<file path="src/rtl/sound_pkg.sv">
// Shared sound definitions used by the sequencer and the PWM sound controller.
package sound_pkg;

  // Sound codes; the code is also the bit index in request/ack vectors.
  localparam logic [1:0] SND_PING = 2'd0;
  localparam logic [1:0] SND_PONG = 2'd1;
  localparam logic [1:0] SND_GO   = 2'd2;
  localparam logic [1:0] SND_STOP = 2'd3;

  typedef enum logic [1:0] {
    ST_IDLE = 2'd0,
    ST_PLAY = 2'd1,
    ST_GAP  = 2'd2
  } state_t;

  // One-hot mask for a sound code.
  function automatic logic [3:0] code_onehot(input logic [1:0] code);
    return 4'b0001 << code;
  endfunction

endpackage

</file>
<file path="src/rtl/sound_arbiter.sv">
// Fixed-priority picker: the highest set request bit wins (stop > go > pong > ping).
module sound_arbiter
  import sound_pkg::*;
(
  input  logic [3:0] reqs,
  output logic [1:0] winner,
  output logic       valid
);

  // Priority encode the request set.
  always_comb begin
    // NOTE: every output gets a default first so no path through the block infers a latch.
    winner = SND_PING;
    valid  = 1'b1;
    if (reqs[3])      winner = SND_STOP;
    else if (reqs[2]) winner = SND_GO;
    else if (reqs[1]) winner = SND_PONG;
    else if (reqs[0]) winner = SND_PING;
    else              valid  = 1'b0;
  end

endmodule

</file>
<file path="src/rtl/sound_sequencer.sv">
// Latches sound requests, grants one at a time by priority, and times each
// sound's play and trailing silent gap for the single sound_controller path.
module sound_sequencer
  import sound_pkg::*;
#(
  parameter int unsigned DUR_PING = 1_200_000,
  parameter int unsigned DUR_PONG = 1_200_000,
  parameter int unsigned DUR_GO   = 3_600_000,
  parameter int unsigned DUR_STOP = 6_000_000,
  parameter int unsigned GAP      = 240_000,
  parameter int unsigned CNT_W    = 23
) (
  input  logic       clk,
  input  logic       rst,
  input  logic [3:0] req,
  input  logic       mute_in,
  output logic [2:0] code_sound,
  output logic       mute,
  output logic [3:0] ack,
  output logic       busy
);

  localparam logic [CNT_W-1:0] STOP_M1 = CNT_W'(DUR_STOP - 1);
  localparam logic [CNT_W-1:0] GAP_M1  = CNT_W'((GAP > 0) ? GAP - 1 : 0);

  state_t           state;
  logic [CNT_W-1:0] cnt;
  logic [3:0]       pending;

  logic [3:0]       grant_set;
  logic [1:0]       winner;
  logic             grant_valid;
  logic [3:0]       win_mask;
  logic [CNT_W-1:0] dur_m1;
  logic             preempt;

  assign grant_set = pending | req;
  assign win_mask  = code_onehot(winner);
  // A stop request cuts into any play or gap that is not already stop.
  assign preempt   = req[3] && (code_sound[1:0] != SND_STOP);

  sound_arbiter u_arbiter (
    .reqs   (grant_set),
    .winner (winner),
    .valid  (grant_valid)
  );

  // Duration reload for the current winner.
  always_comb begin
    dur_m1 = CNT_W'(DUR_PING - 1);
    unique case (winner)
      SND_PING: dur_m1 = CNT_W'(DUR_PING - 1);
      SND_PONG: dur_m1 = CNT_W'(DUR_PONG - 1);
      SND_GO:   dur_m1 = CNT_W'(DUR_GO - 1);
      SND_STOP: dur_m1 = CNT_W'(DUR_STOP - 1);
      default:  dur_m1 = CNT_W'(DUR_PING - 1);
    endcase
  end

  // Sequencer FSM with registered outputs; mute/busy are set for the state being entered.
  always_ff @(posedge clk) begin
    // NOTE: state registers use non-blocking assignment so every register samples pre-edge values.
    if (rst) begin
      state      <= ST_IDLE;
      cnt        <= '0;
      pending    <= '0;
      code_sound <= 3'b000;
      mute       <= 1'b1;
      ack        <= 4'b0000;
      busy       <= 1'b0;
    end else begin
      ack     <= 4'b0000;
      pending <= pending | req;
      unique case (state)
        ST_IDLE: begin
          if (grant_valid) begin
            state      <= ST_PLAY;
            cnt        <= dur_m1;
            code_sound <= {1'b0, winner};
            ack        <= win_mask;
            pending    <= grant_set & ~win_mask;
            mute       <= mute_in;
            busy       <= 1'b1;
          end else begin
            mute <= 1'b1;
            busy <= 1'b0;
          end
        end
        ST_PLAY, ST_GAP: begin
          if (preempt) begin
            state      <= ST_PLAY;
            cnt        <= STOP_M1;
            code_sound <= {1'b0, SND_STOP};
            ack        <= 4'b1000;
            pending    <= grant_set & 4'b0111;
            mute       <= mute_in;
            busy       <= 1'b1;
          end else if (cnt == '0) begin
            if (state == ST_PLAY && GAP > 0) begin
              state <= ST_GAP;
              cnt   <= GAP_M1;
              mute  <= 1'b1;
              busy  <= 1'b1;
            end else begin
              state <= ST_IDLE;
              mute  <= 1'b1;
              busy  <= 1'b0;
            end
          end else begin
            cnt  <= cnt - CNT_W'(1);
            mute <= mute_in | (state != ST_PLAY);
            busy <= 1'b1;
          end
        end
        default: begin
          state <= ST_IDLE;
          mute  <= 1'b1;
          busy  <= 1'b0;
        end
      endcase
    end
  end

endmodule

</file>
<file path="config.mk">
export PLATFORM = ihp-sg13g2
export DESIGN_NAME = sound_sequencer
export DESIGN_NICKNAME = d
export VERILOG_FILES = /design/src/rtl/sound_pkg.sv /design/src/rtl/sound_arbiter.sv /design/src/rtl/sound_sequencer.sv
export SDC_FILE = /design/constraint.sdc
export NUM_CORES = 1
export LEC_CHECK = 0
export BUFFER_PORTS_ARGS = -buffer_cell sg13g2_buf_2
export CORE_MARGIN = 20
export CORE_UTILIZATION = 38
export CTS_CLUSTER_DIAMETER = 150
export DETAILED_ROUTE_END_ITERATION = 12
export PLACE_DENSITY = 0.64
export SLEW_MARGIN = 20
export SYNTH_ARGS = -nofsm -noshare
export SYNTH_HDL_FRONTEND = slang
export SYNTH_SLANG_ARGS = --single-unit
</file>
<file path="constraint.sdc">
create_clock -name clk -period 1.4 [get_ports clk]
set_input_delay 0.28 -clock clk [delete_from_list [all_inputs] [get_ports clk]]
set_output_delay 0.28 -clock clk [all_outputs]
set_load 0.005 [all_outputs]
</file>
Word level (Yosys, flattened, before mapping). Index checks and enable logic that the tools add are counted.

Add/sub/neg operators: 1. Equal/unequal tests: 11. Shifts and indexed selects: 1. Multiplexer cells: 36. Bitwise operators: 4. Reductions and logical operators: 10.

Operators with widths (count): 2-to-1 mux 23 bit (4); one-hot mux 23 bit (3 select lines) (1); one-hot mux 23 bit (2 select lines) (1); logical NOT 23 bit (1); subtractor 23 x 1 -> 23 bit (second input constant) (1); 2-to-1 mux 4 bit (4); one-hot mux 4 bit (2 select lines) (2); 2-to-1 mux 1 bit (12); 2-to-1 mux 2 bit (6); equality test 2 bit (second input constant) (3); 2-to-1 mux 3 bit (2); != test 2 bit (second input constant) (3); one-hot mux 3 bit (2 select lines) (1); AND reduction 3 bit (2); bitwise AND 4 bit (1); equality test 2 x 1 -> 1 bit (second input constant) (2); logical NOT 2 bit (2); != test 4 bit (second input constant) (1); inverter 4 bit (1); OR 4 bit (1); one-hot mux 1 bit (2 select lines) (2); one-hot mux 2 bit (2 select lines) (1); OR reduction 2 bit (2); left shift 1 x 2 -> 4 bit (first input constant) (1); 6 further kinds (6).

Register bits: 38. Bits of input ports: 7. Output and inout port bits: 9. Word-level logic and storage cells: 70.

Logic depth before layout (Yosys ltp). Gate-level depths: netlist (run 1).

Depth in word-level cells: 9. Mapped depth: 9. Depth with buffers taken out: 6.

By module. A second synthesis (run 1) with hierarchy kept.

Cells, all modules: 256. Area, all modules: 3833.6 µm².

By module, submodules not included: sound_sequencer (times used 1, cells each 252, area an instance 3793.6 µm², seq. area each 1812.6 µm²); sound_arbiter (times used 1, cells each 4, area an instance 39.9 µm², seq. area each 0.0 µm²).

Least setup slack after synthesis (run 1). No wires, ideal clock.

Path kind: register to register. Start point: reg cnt[0]. End point: reg cnt[22]. Library setup time: 0.117 ns. Arrival: 1.302 ns. Data required time: 1.283 ns. Path slack: -0.019 ns. Stages on the path, launching flop included: 10. Path buffers: 3. Period minus slack after synthesis: 1.419 ns. Cell sequence: dfrbpq_1 -> nor4_2 -> and3_1 -> buf_8 -> nand4_1 -> a21o_1 -> buf_4 -> buf_8 -> o21ai_1 -> a21o_1.

Cells in the longest elaborated chain, start to end: 4. Elaborated cells between the ends (all ways): 7. Those cells by class: add/sub: 1; eq/ne: 1; mux: 3; reduce/logical: 2.

RTL lines: start, declared (line sound_sequencer.sv:27) `logic [CNT_W-1:0] cnt;`; start signal, assigned (line sound_sequencer.sv:78) `cnt <= dur_m1;`; start signal, assigned (line sound_sequencer.sv:110) `cnt <= cnt - CNT_W'(1);`; subtractor 23 x 1 -> 23 bit or logical NOT 23 bit (tied branches) (line sound_sequencer.sv:110, sound_sequencer.sv:98); 2-to-1 mux 23 bit (line sound_sequencer.sv:98) `end else if (cnt == '0) begin`; 2-to-1 mux 23 bit (line sound_sequencer.sv:90) `if (preempt) begin`; one-hot mux 23 bit (2 select lines) (line sound_sequencer.sv:74) `unique case (state)`.

Several ways; a longest one is shown, not always the timed one. A chain may end at the register's enable or synchronous reset.

Worst setup path after layout (run 1).
Start point: reg cnt[3]. End point: reg cnt[18].

The elaborated chain is that of the path after synthesis.

==> results of run 1 <==
-- layer usage --
| metal | share of wire, % | vias to the layer above | track usage, % |
|---|---|---|---|
| Metal5 | 0.17 | - | 0 |
| Metal4 | 4.3 | 3 | 0 |
| Metal3 | 45 | 62 | 8.21 |
| Metal2 | 51 | 908 | 13.3 |
| Metal1 | - | 1100 | - |
-- cell usage in the layout, fill, tap and decap left out, drive strengths merged --
master	instances
buf	73
o21ai	37
dfrbpq	37
tiehi	37
a21oi	27
nor2	26
nor3	22
inv	16
nand2	12
nor2b	10
and2	10
nor4	9
nand3	8
a221oi	7
nand4	6
nand2b	6
and3	4
a21o	3
or2	2
nand3b	2
xor2	1
a22oi	1
tielo	1
-- registers in the layout, summed over array words and instances (netlist names) --
name / flops
ack: 4
busy: 1
cnt: 23
code_sound: 2
mute: 1
pending: 4
state: 2
-- final cells by class --
cell class,instances,area share (%)
Tie cell,38,5.91
Clock inverter,3,0.350
Clock buffer,9,2.80
Sequential cell,37,38.8
Multi-Input combinational cell,193,39.7
Inverter,13,1.52
Timing Repair Buffer,64,11.0
-- worst max-delay path: cells and delay by family (launching register included) --
kind	cells	cell delay, ns
buffers and inverters	3	0.35
DFF	1	0.20
AOI/OAI and AO/OA	2	0.18
and+or+nand+nor	3	0.49
-- metrics by stage --
| step | total power [W] | instance area [um^2] | cells |
|---|---|---|---|
| floorplan | 0.00168 | 4160 | 295 |
| global placement | 0.00177 | 4430 | 338 |
| detailed placement | 0.00177 | 4430 | 338 |
| CTS | 0.00226 | 4580 | 350 |
| global route | 0.00235 | 4670 | 357 |
| finish | 0.00225 | 4670 | 357 |
-- cell families (layout without fill, tap and decap cells) --
logic type	Yosys count	count (layout)	synth area share (%)
AND/OR/NAND/NOR	117	117	27.7
AO/OA/AOI/OAI	75	75	18.8
flip-flops	37	37	46.5
buffers and inverters	27	89	6.28
other	2	38	0.372
XOR/XNOR	1	1	0.372
-- worst min-delay path by stage --
stage | start | end | slack [ns] | cells after the start
after detailed placement | cnt[9] | cnt[9] | 0.30 | 2
after floorplan | cnt[9] | cnt[9] | 0.29 | 2
after CTS | mute_in | mute | 0.21 | 3
after global routing | mute_in | mute | 0.19 | 3
final | mute_in | mute | 0.22 | 3
after global placement | cnt[9] | cnt[9] | 0.31 | 2
-- power breakdown --
| part | switching [W] | internal (W) |
|---|---|---|
| Combinational | 0.000145 | 0.0000992 |
| Clock | 0.000242 | 0.000242 |
| Sequential | 0.0000293 | 0.00149 |
| Total | 0.000416 | 0.00183 |
-- repair_timing --
item,in CTS,in global routing
setup buffers,0,7
setup endpoints to repair,0,22
resized for setup,0,10
==> run metrics, run 1 <==
result of the run=finished clean; CP Class=register to register; footprint of the multi-input gates=around 0.0019 mm^2; Worst R2R Start=cnt[3]; well tap count=0; CP startpoint=cnt[3]; Clock Sinks=37; initial antenna violation count=0; post-synthesis instance total=259; critical path's largest stage delay=0.20 ns; reg2reg end=cnt[18]; post-detailed-route wirelength per cell=20.3 um; first-pass iteration count of the detailed router=4; series of cell instances along the critical path=nor4_2, buf_2, nand3_1, buf_1, buf_1, nor4_1, o21ai_1, a21oi_1; final-stage net count=approximately 360; vias after detailed routing=2,073; length of routed wiring on Metal2=between 3000 and 4000 um; number of maximum-capacitance constraint violations=0; total DRC errors in the routed layout=0; post-route antenna net violation count=0; minimum setup slack among reg-to-reg paths=0.07 ns; IO Count=16; setup-violating endpoint count in the final report=0; Ys Warns=1; CP endpoint kind=register; Congestion Overflow GR=0; die height=141 um; area taken by flip-flops and latches=0.00181 mm^2; half-perimeter wire length after detailed placement=5570 um; cell types with the highest counts after synthesis=37 x sg13g2_dfrbpq_1, 37 x sg13g2_o21ai_1, 27 x sg13g2_a21oi_1, 26 x sg13g2_nor2_1, 21 x sg13g2_nor3_1; Filler cells=619; wire length of the first global-routing pass=11,700 um; max-fanout violation count=0; detailed-route wire length=7250 um; combined area of all synthesized cells=0.00390 mm^2; sequential area share after synthesis=46.5%; actual slew at the worst max-slew pin=0.237 ns; detailed-routed wire length on Metal3=3260 um; count of different cell masters after synthesis=28; kind of start point of the critical path=register; critical path data arrival time=1.43 ns; prevailing post-synth register cell=sg13g2_dfrbpq_1; largest voltage drop on the vdd net=around 6.5 mV; CTS buffer count=9; Final Core Density=a little under half; required time at the endpoint of the critical path=1.50 ns; Syn-to-layout area delta=19.8%; Die Area=0.0200 mm^2; fraction of layout cells with a size suffix above 1=12.3%; post-layout min period=1.33 ns; pre-CTS setup slack=0.0170 ns; worst reg-to-reg path cell count=8; Worst Clk Skew=between 0.005 and 0.006 ns; number of inserted diodes=0; max-slew headroom at the worst pin=90.5%; Routed Metal4 length=about 310 um; Tightest Hold Check Type=input pin to register; number of pins with negative max-slew slack in the final report=0; number of hold buffers added after cts=0; pin count of the biggest net entering global routing=9; Cell Pwr Density=just under 500 mW/mm^2; cell types occupying the most area after synthesis=sg13g2_dfrbpq_1 46%, sg13g2_o21ai_1 8.6%, sg13g2_a21oi_1 6.3%, sg13g2_nor3_1 4.9%, sg13g2_nor2_1 4.8%; library cell contributing the largest single delay on the critical path=sg13g2_dfrbpq_1; post-route setup slack=just under 0.07 ns; drt via density=5.81; final hold violation count=0; clock tree from TritonCTS=built; number of buffers on the longest clock path=2; Synth Register Bits=37; mean area per synthesized cell=15.1 um^2; clock latency at the later pin of the worst-skew pair=0.23 ns; crit-path max FO=4; accumulated negative setup slack=0 ns; GR Util All Layers=5.22%; number of cell rows=26; master cell of the clock root buffer=sg13g2_buf_4; CTS H-tree depth=3; Top cell by count, worst path=sg13g2_buf_1; Die Width=~140 um; post-synth top area share=46.5%; Final Hold Slack=approximately 0.22 ns; weighted congestion reported at the end of routability-driven placement=0.453; number of DRC violations after detailed-routing iteration 0=between 150 and 200; fmax=751 MHz; static leakage power=342 nW; number of port buffers=14; initial cell density of the core=39.4%; post-route clock period utilization=95.1%; cell type contributing the most total cell area after synthesis=sg13g2_dfrbpq_1; Core Area=roughly 0.0099 mm^2; clock transition at the registers of the reported paths=0.04 ns; via count of the first global-routing pass=~2,100; CP endpoint=cnt[18]
(Power assumes the default switching activity.)
==> inputs of run 2 (changes only) <==
--- a/config.mk
+++ b/config.mk
@@ -8,6 +8,7 @@
 export BUFFER_PORTS_ARGS = -buffer_cell sg13g2_buf_2
 export CORE_MARGIN = 20
 export CORE_UTILIZATION = 38
+export CTS_BUF_LIST = sg13g2_buf_8
 export CTS_CLUSTER_DIAMETER = 150
 export DETAILED_ROUTE_END_ITERATION = 12
 export PLACE_DENSITY = 0.64
==> run 2 against run 1 <==
  * Wire length fell by 0.36%
  * Sequential cell count did not move
  * Die area did not move
  * Core utilization rose by 0.81 points
  * Critical path depth fell by 1
  * First-iteration DRC count fell by 17%
  * Sequential share of layout area fell by 0.65 points
  * Global-route usage fell by 0.077 points
  * Non-clock buffer count did not move
  * Largest power group unchanged
==> run metrics, run 2 (synthesized netlist as in run 1, its figures left out) <==
result of the run=finished clean; static leakage power=339 nW; clock latency at the later pin of the worst-skew pair=0.17 ns; first-pass iteration count of the detailed router=4; minimum setup slack among reg-to-reg paths=0.07 ns; actual slew at the worst max-slew pin=0.250 ns; detailed-route wire length=just over 7000 um; final-stage net count=around 360; share of power burned in registers=between 60% and 70%; post-detailed-route wirelength per cell=between 20 and 25 um; critical path data arrival time=~1.4 ns; vias after detailed routing=2,081; total DRC errors in the routed layout=0; final design area excluding fillers=0.00475 mm^2; number of buffers on the longest clock path=2; GR Util All Layers=5.14%; initial cell density of the core=39.4%; Cell Pwr Density=533 mW/mm^2; Worst R2R Start=cnt[11]; Die Width=141 um; max-fanout violation count=0; post-route clock period utilization=a little over nine tenths; initial antenna violation count=0; weighted congestion reported at the end of routability-driven placement=0.453; master cell of the clock root buffer=sg13g2_buf_8; reg2reg end=cnt[17]; Congestion Overflow GR=0; highest-count cells in the layout ignoring fill and taps=39 x sg13g2_buf_1, 37 x sg13g2_o21ai_1, 37 x sg13g2_dfrbpq_1, 37 x sg13g2_tiehi, 27 x sg13g2_a21oi_1; setup-violating endpoint count in the final report=0; number of port buffers=14; final hold violation count=0; Core Area=0.00991 mm^2; crit-path max FO=4; Psw=0.000458 W; most common library cell in the layout ignoring fill and taps=sg13g2_buf_1; Syn-to-layout area delta=21.8%; Die Area=0.0200 mm^2; post-layout min period=1.33 ns; post-route antenna net violation count=0; kind of start point of the critical path=register; portion of total power attributed to combinational logic=9.6%; fraction of layout cells with a size suffix above 1=around 12%; wire length of the first global-routing pass=11,700 um; worst reg-to-reg path cell count=7; number of cell rows=26; Clock Sinks=37; number of pins with negative max-slew slack in the final report=0; post-route setup slack=0.0655 ns; area of placed instances=0.00443 mm^2; Worst Clk Skew=0.00331 ns; clock transition at the registers of the reported paths=0.03 ns; CP Class=register to register; pin count of the biggest net entering global routing=9; via count of the first global-routing pass=2,062; number of DRC violations after detailed-routing iteration 0=155; CP endpoint=cnt[17]; Tightest Hold Check Type=input pin to register; CTS H-tree depth=3; number of maximum-capacitance constraint violations=0; CP endpoint kind=register; die height=141 um; required time at the endpoint of the critical path=~1.4 ns; number of hold buffers added after cts=0; pre-CTS setup slack=0.0170 ns; drt via density=5.83; max-slew headroom at the worst pin=around nine tenths; largest voltage drop on the vdd net=9.36 mV; CP startpoint=cnt[11]; Reg with most FFs=cnt; fmax=749 MHz; IO Count=16; number of inserted diodes=0; CTS buffer count=9; clock tree from TritonCTS=built; cell-internal power=between 0.002 and 0.0025 W; half-perimeter wire length after detailed placement=5570 um; part of the power in the clock network=30.1%; number of flip-flops under the largest register name=23; Sw Share=18.1%; Total Power=roughly 0.0025 W; Filler cells=a little over 600; well tap count=0; leading registers by flop count=cnt: 23 flops, ack: 4 flops, pending: 4 flops
-- run 2: cell types whose count changed in the layout (fill, tap and decap cells not counted) --
cell          before  now
sg13g2_buf_2      26   25
sg13g2_buf_1      38   39
sg13g2_buf_4       9    0
sg13g2_buf_8       0    9
-- run 2: layer usage --
metal	wire length (um)	track usage [%]
Metal4	200	0.119
Metal2	3770	12.6
Metal3	3260	8.37
Metal5	0	0
-- run 2: what timing repair did --
item / CTS / global route
setup endpoints to repair: 0 / 19
gates resized for setup: 0 / 9
setup buffers: 0 / 7
-- run 2: cell type report --
type	count	area, um^2	share of cell area, %
multi-input cells	193	1850	39.0
clock inverters	3	16.3	0.344
clock buffers	9	212	4.47
tie cells	38	276	5.81
inverters	13	70.8	1.49
repair buffers	64	510	10.7
flip-flops and latches	37	1810	38.2
-- run 2: power by group through the flow --
stage | sequential, W | clock (W) | combinational (W)
after floorplan | 0.00154 | 0 | 0.000147
after global placement | 0.00153 | 0 | 0.000231
after detailed placement | 0.00154 | 0 | 0.000235
after CTS | 0.00152 | 0.000782 | 0.000236
after global routing | 0.00153 | 0.000819 | 0.000274
final | 0.00153 | 0.000761 | 0.000244
-- run 2: worst min-delay path by stage --
stage                     endpoint  cells past startpoint    start
after global placement      cnt[9]                      2   cnt[9]
after CTS                     mute                      3  mute_in
final                         mute                      3  mute_in
after global routing          mute                      3  mute_in
after detailed placement    cnt[9]                      2   cnt[9]
after floorplan             cnt[9]                      2   cnt[9]
-- run 2: worst max-delay path, stage by stage, from the launching register on --
cell             delay (ns)
sg13g2_dfrbpq_1        0.20
sg13g2_nor4_2          0.18
sg13g2_and3_1          0.19
sg13g2_nand4_1         0.16
sg13g2_a21o_1          0.17
sg13g2_buf_1           0.13
sg13g2_o21ai_1         0.07
sg13g2_a221oi_1        0.10
-- run 2: metrics by stage --
step | util [%] | setup TNS, ns | hold slack, ns | cells
global route | 47.9 | -0.0321 | 0.271 | 357
CTS | 47.1 | 0 | 0.271 | 350
detailed placement | 44.8 | 0 | 0.304 | 338
floorplan | - | 0 | 0.285 | 295
finish | 47.9 | 0 | 0.276 | 357
global placement | 44.8 | 0 | 0.306 | 338
==> inputs of run 3 (changes only) <==
--- a/config.mk
+++ b/config.mk
@@ -11,8 +11,9 @@
 export CTS_BUF_LIST = sg13g2_buf_8
 export CTS_CLUSTER_DIAMETER = 150
 export DETAILED_ROUTE_END_ITERATION = 12
-export PLACE_DENSITY = 0.64
+export PLACE_DENSITY = 0.65
 export SLEW_MARGIN = 20
 export SYNTH_ARGS = -nofsm -noshare
 export SYNTH_HDL_FRONTEND = slang
+export SYNTH_HIERARCHICAL = 1
 export SYNTH_SLANG_ARGS = --single-unit
==> run 3 against run 2 <==
  * Combinational power increased by 25%
  * Fmax decreased by 3.7%
  * Global-route usage about the same
  * Largest cell class unchanged
  * Highest routed layer is now Metal5
==> run metrics, run 3 <==
fraction of Metal2 tracks used by global routing=approximately an eighth; minimum setup slack among reg-to-reg paths=about 0.030 ns; Reg with most FFs=cnt; Die Width=140 um; setup-violating endpoint count in the final report=0; Worst Clk Skew=between 0.003 and 0.004 ns; wire length of the first global-routing pass=11,500 um; part of the power in the clock network=between 20% and 30%; non-filler instance count after layout=369; Final Core Density=52.7%; Worst R2R Start=pending[2]; RSZ-0062 raised after global routing=yes; master cell of the clock root buffer=sg13g2_buf_8; number of inserted diodes=0; CTS H-tree depth=3; IO Count=16; highest-count cells in the layout ignoring fill and taps=52 x sg13g2_buf_1, 37 x sg13g2_tiehi, 36 x sg13g2_dfrbpq_1; post-synth top area share=a little under half; Syn-to-layout area delta=29.8%; Filler cells=552; kind of start point of the critical path=input pin; Ys Warns=4; CTS buffer count=9; vias after detailed routing=2,094; count of different cell masters after synthesis=32; static leakage power=301 nW; cell types occupying the most area after synthesis=sg13g2_dfrbpq_1 47%, sg13g2_o21ai_1 7.8%, sg13g2_a21oi_1 5.0%, sg13g2_nor3_1 4.0%, sg13g2_nor2_1 3.8%; fraction of Metal4 tracks used by global routing=0%; share of power burned in registers=59.3%; CP endpoint=cnt[15]; number of cell rows=25; weighted congestion reported at the end of routability-driven placement=0.455; portion of total power attributed to combinational logic=11.6%; routing usage on Metal3=8.14%; max-fanout violation count=0; CP startpoint=req[2]; GR Util All Layers=5.11%; first-pass iteration count of the detailed router=4; half-perimeter wire length after detailed placement=5500 um; CP endpoint kind=register; number of buffers on the longest clock path=2; worst reg-to-reg path cell count=9; Tightest Hold Check Type=input pin to register; number of port buffers=14; actual slew at the worst max-slew pin=roughly 0.27 ns; final hold violation count=0; result of the run=finished clean; initial antenna violation count=0; cell-internal power=0.00213 W; CP Class=input pin to register; total DRC errors in the routed layout=0; leading registers by flop count=cnt: 23 flops, ack: 4 flops, pending: 4 flops; library cell with the highest instance count after synthesis=sg13g2_dfrbpq_1; Placed Instances=350; Synth Register Bits=37; number of maximum-capacitance constraint violations=0; largest voltage drop on the vdd net=4.87 mV; well tap count=0; Die Area=0.0197 mm^2; number of pins with negative max-slew slack in the final report=0; prevailing post-synth register cell=sg13g2_dfrbpq_1; most common library cell in the layout ignoring fill and taps=sg13g2_buf_1; cell type contributing the most total cell area after synthesis=sg13g2_dfrbpq_1; pre-CTS setup slack=-0.160 ns; Total Power=approximately 0.0026 W; clock transition at the registers of the reported paths=0.03 ns; drt via density=5.67; Sw Share=19.0%; Cell Pwr Density=roughly 530 mW/mm^2; fmax=721 MHz; reg2reg end=cnt[15]; post-route antenna net violation count=0; number of DRC violations after detailed-routing iteration 0=108; accumulated negative setup slack=0 ns; cell types with the highest counts after synthesis=37 x sg13g2_dfrbpq_1, 33 x sg13g2_o21ai_1, 21 x sg13g2_a21oi_1, 20 x sg13g2_nor2_1, 18 x sg13g2_inv_1; fraction of layout cells with a size suffix above 1=14.9%; required time at the endpoint of the critical path=1.44 ns; detailed-route wire length=7320 um; final-stage net count=375; number of flip-flops under the largest register name=23; post-route clock period utilization=99.0%; clock latency at the later pin of the worst-skew pair=0.17 ns; clock tree from TritonCTS=built; max-slew headroom at the worst pin=between 80% and 90%; crit-path max FO=6; via count of the first global-routing pass=around 2,100; critical path data arrival time=1.43 ns; Congestion Overflow GR=0; post-detailed-route wirelength per cell=between 15 and 20 um; post-synthesis instance total=256; sequential area share after synthesis=between 40% and 50%; mean area per synthesized cell=15.0 um^2; pin count of the biggest net entering global routing=9; Core Area=0.00943 mm^2; Clock Sinks=37; post-layout min period=1.39 ns; Psw=roughly 0.0005 W; GRT busiest layer=Metal2; die height=around 140 um; initial cell density of the core=around two fifths; post-route setup slack=roughly 0.014 ns; combined area of all synthesized cells=0.00383 mm^2
## run 3: cell count changes after synthesis, moves of 4 or more
cell            before  now
sg13g2_nor3_1       21   17
sg13g2_o21ai_1      37   33
sg13g2_a21oi_1      27   21
sg13g2_or2_1         2    9
sg13g2_nand4_1       6    2
sg13g2_buf_1         7   12
sg13g2_or3_1         0    4
sg13g2_inv_1        13   18
sg13g2_nand3_1       8    4
sg13g2_a22oi_1       1    7
sg13g2_nor2_1       26   20
## run 3: area by class of cell
class                           count  area [um^2]  area share (%)
Tie cell                           38          276            5.54
Clock buffer                        9          212            4.27
Multi-Input combinational cell    185         1880            37.7
Timing Repair Buffer               79          682            13.7
Inverter                           18         98.0            1.97
Clock inverter                      3         16.3           0.328
Sequential cell                    37         1810            36.5
## run 3: routing by layer
metal,up-vias,wire [um]
Metal5,-,74
Metal4,4,196
Metal3,43,3140
Metal1,1117,-
Metal2,930,3900
## run 3: power groups by stage
stage | Combinational, W | Clock [W] | Sequential (W)
global placement | 0.000285 | 0 | 0.00156
CTS | 0.000293 | 0.000784 | 0.00155
finish | 0.000306 | 0.000763 | 0.00156
global route | 0.000344 | 0.000825 | 0.00156
detailed placement | 0.000290 | 0 | 0.00156
floorplan | 0.000185 | 0 | 0.00156
## run 3: worst max-delay path, stage by stage
cell and delay (ns):
sg13g2_buf_2 0.06, sg13g2_or2_1 0.12, sg13g2_or2_1 0.12, sg13g2_or3_1 0.16, sg13g2_or2_1 0.12, sg13g2_a22oi_1 0.16, sg13g2_and2_2 0.18, sg13g2_buf_8 0.09
sg13g2_a21o_1 0.07, sg13g2_a221oi_1 0.07
## run 3: through the flow
| stage | hold slack [ns] | cell area [um^2] |
|---|---|---|
| 3_5_place_dp | 0.294 | 4570 |
| 4_1_cts | 0.267 | 4810 |
| 6_report | 0.271 | 4980 |
| 2_1_floorplan | 0.274 | 4120 |
| 5_1_grt | 0.273 | 4980 |
| 3_3_place_gp | 0.290 | 4570 |
## run 3: timing repair
action,CTS,global route
resized for setup,0,22
endpoints found under the setup margin,13,25
pin swaps,2,22
hold buffers,0,0
gates cloned,0,0
setup buffers,2,8
## run 3: cells by family after synthesis
kind of cell	share of synthesized area (%)
compound gates	19.1
mux	0.947
flops	47.3
simple gates	26.8
other cells	0.379
buf+inv	5.44
## run 3: worst min path at each step
stage            start  endpoint  slack (ns)  cells past startpoint
2_1_floorplan  cnt[17]   cnt[17]        0.27                      2
3_3_place_gp   cnt[17]   cnt[17]        0.29                      2
3_5_place_dp   cnt[17]   cnt[17]        0.29                      2
4_1_cts            rst   cnt[19]        0.27                      2
5_1_grt            rst   cnt[19]        0.27                      2
6_report           rst   cnt[19]        0.27                      2
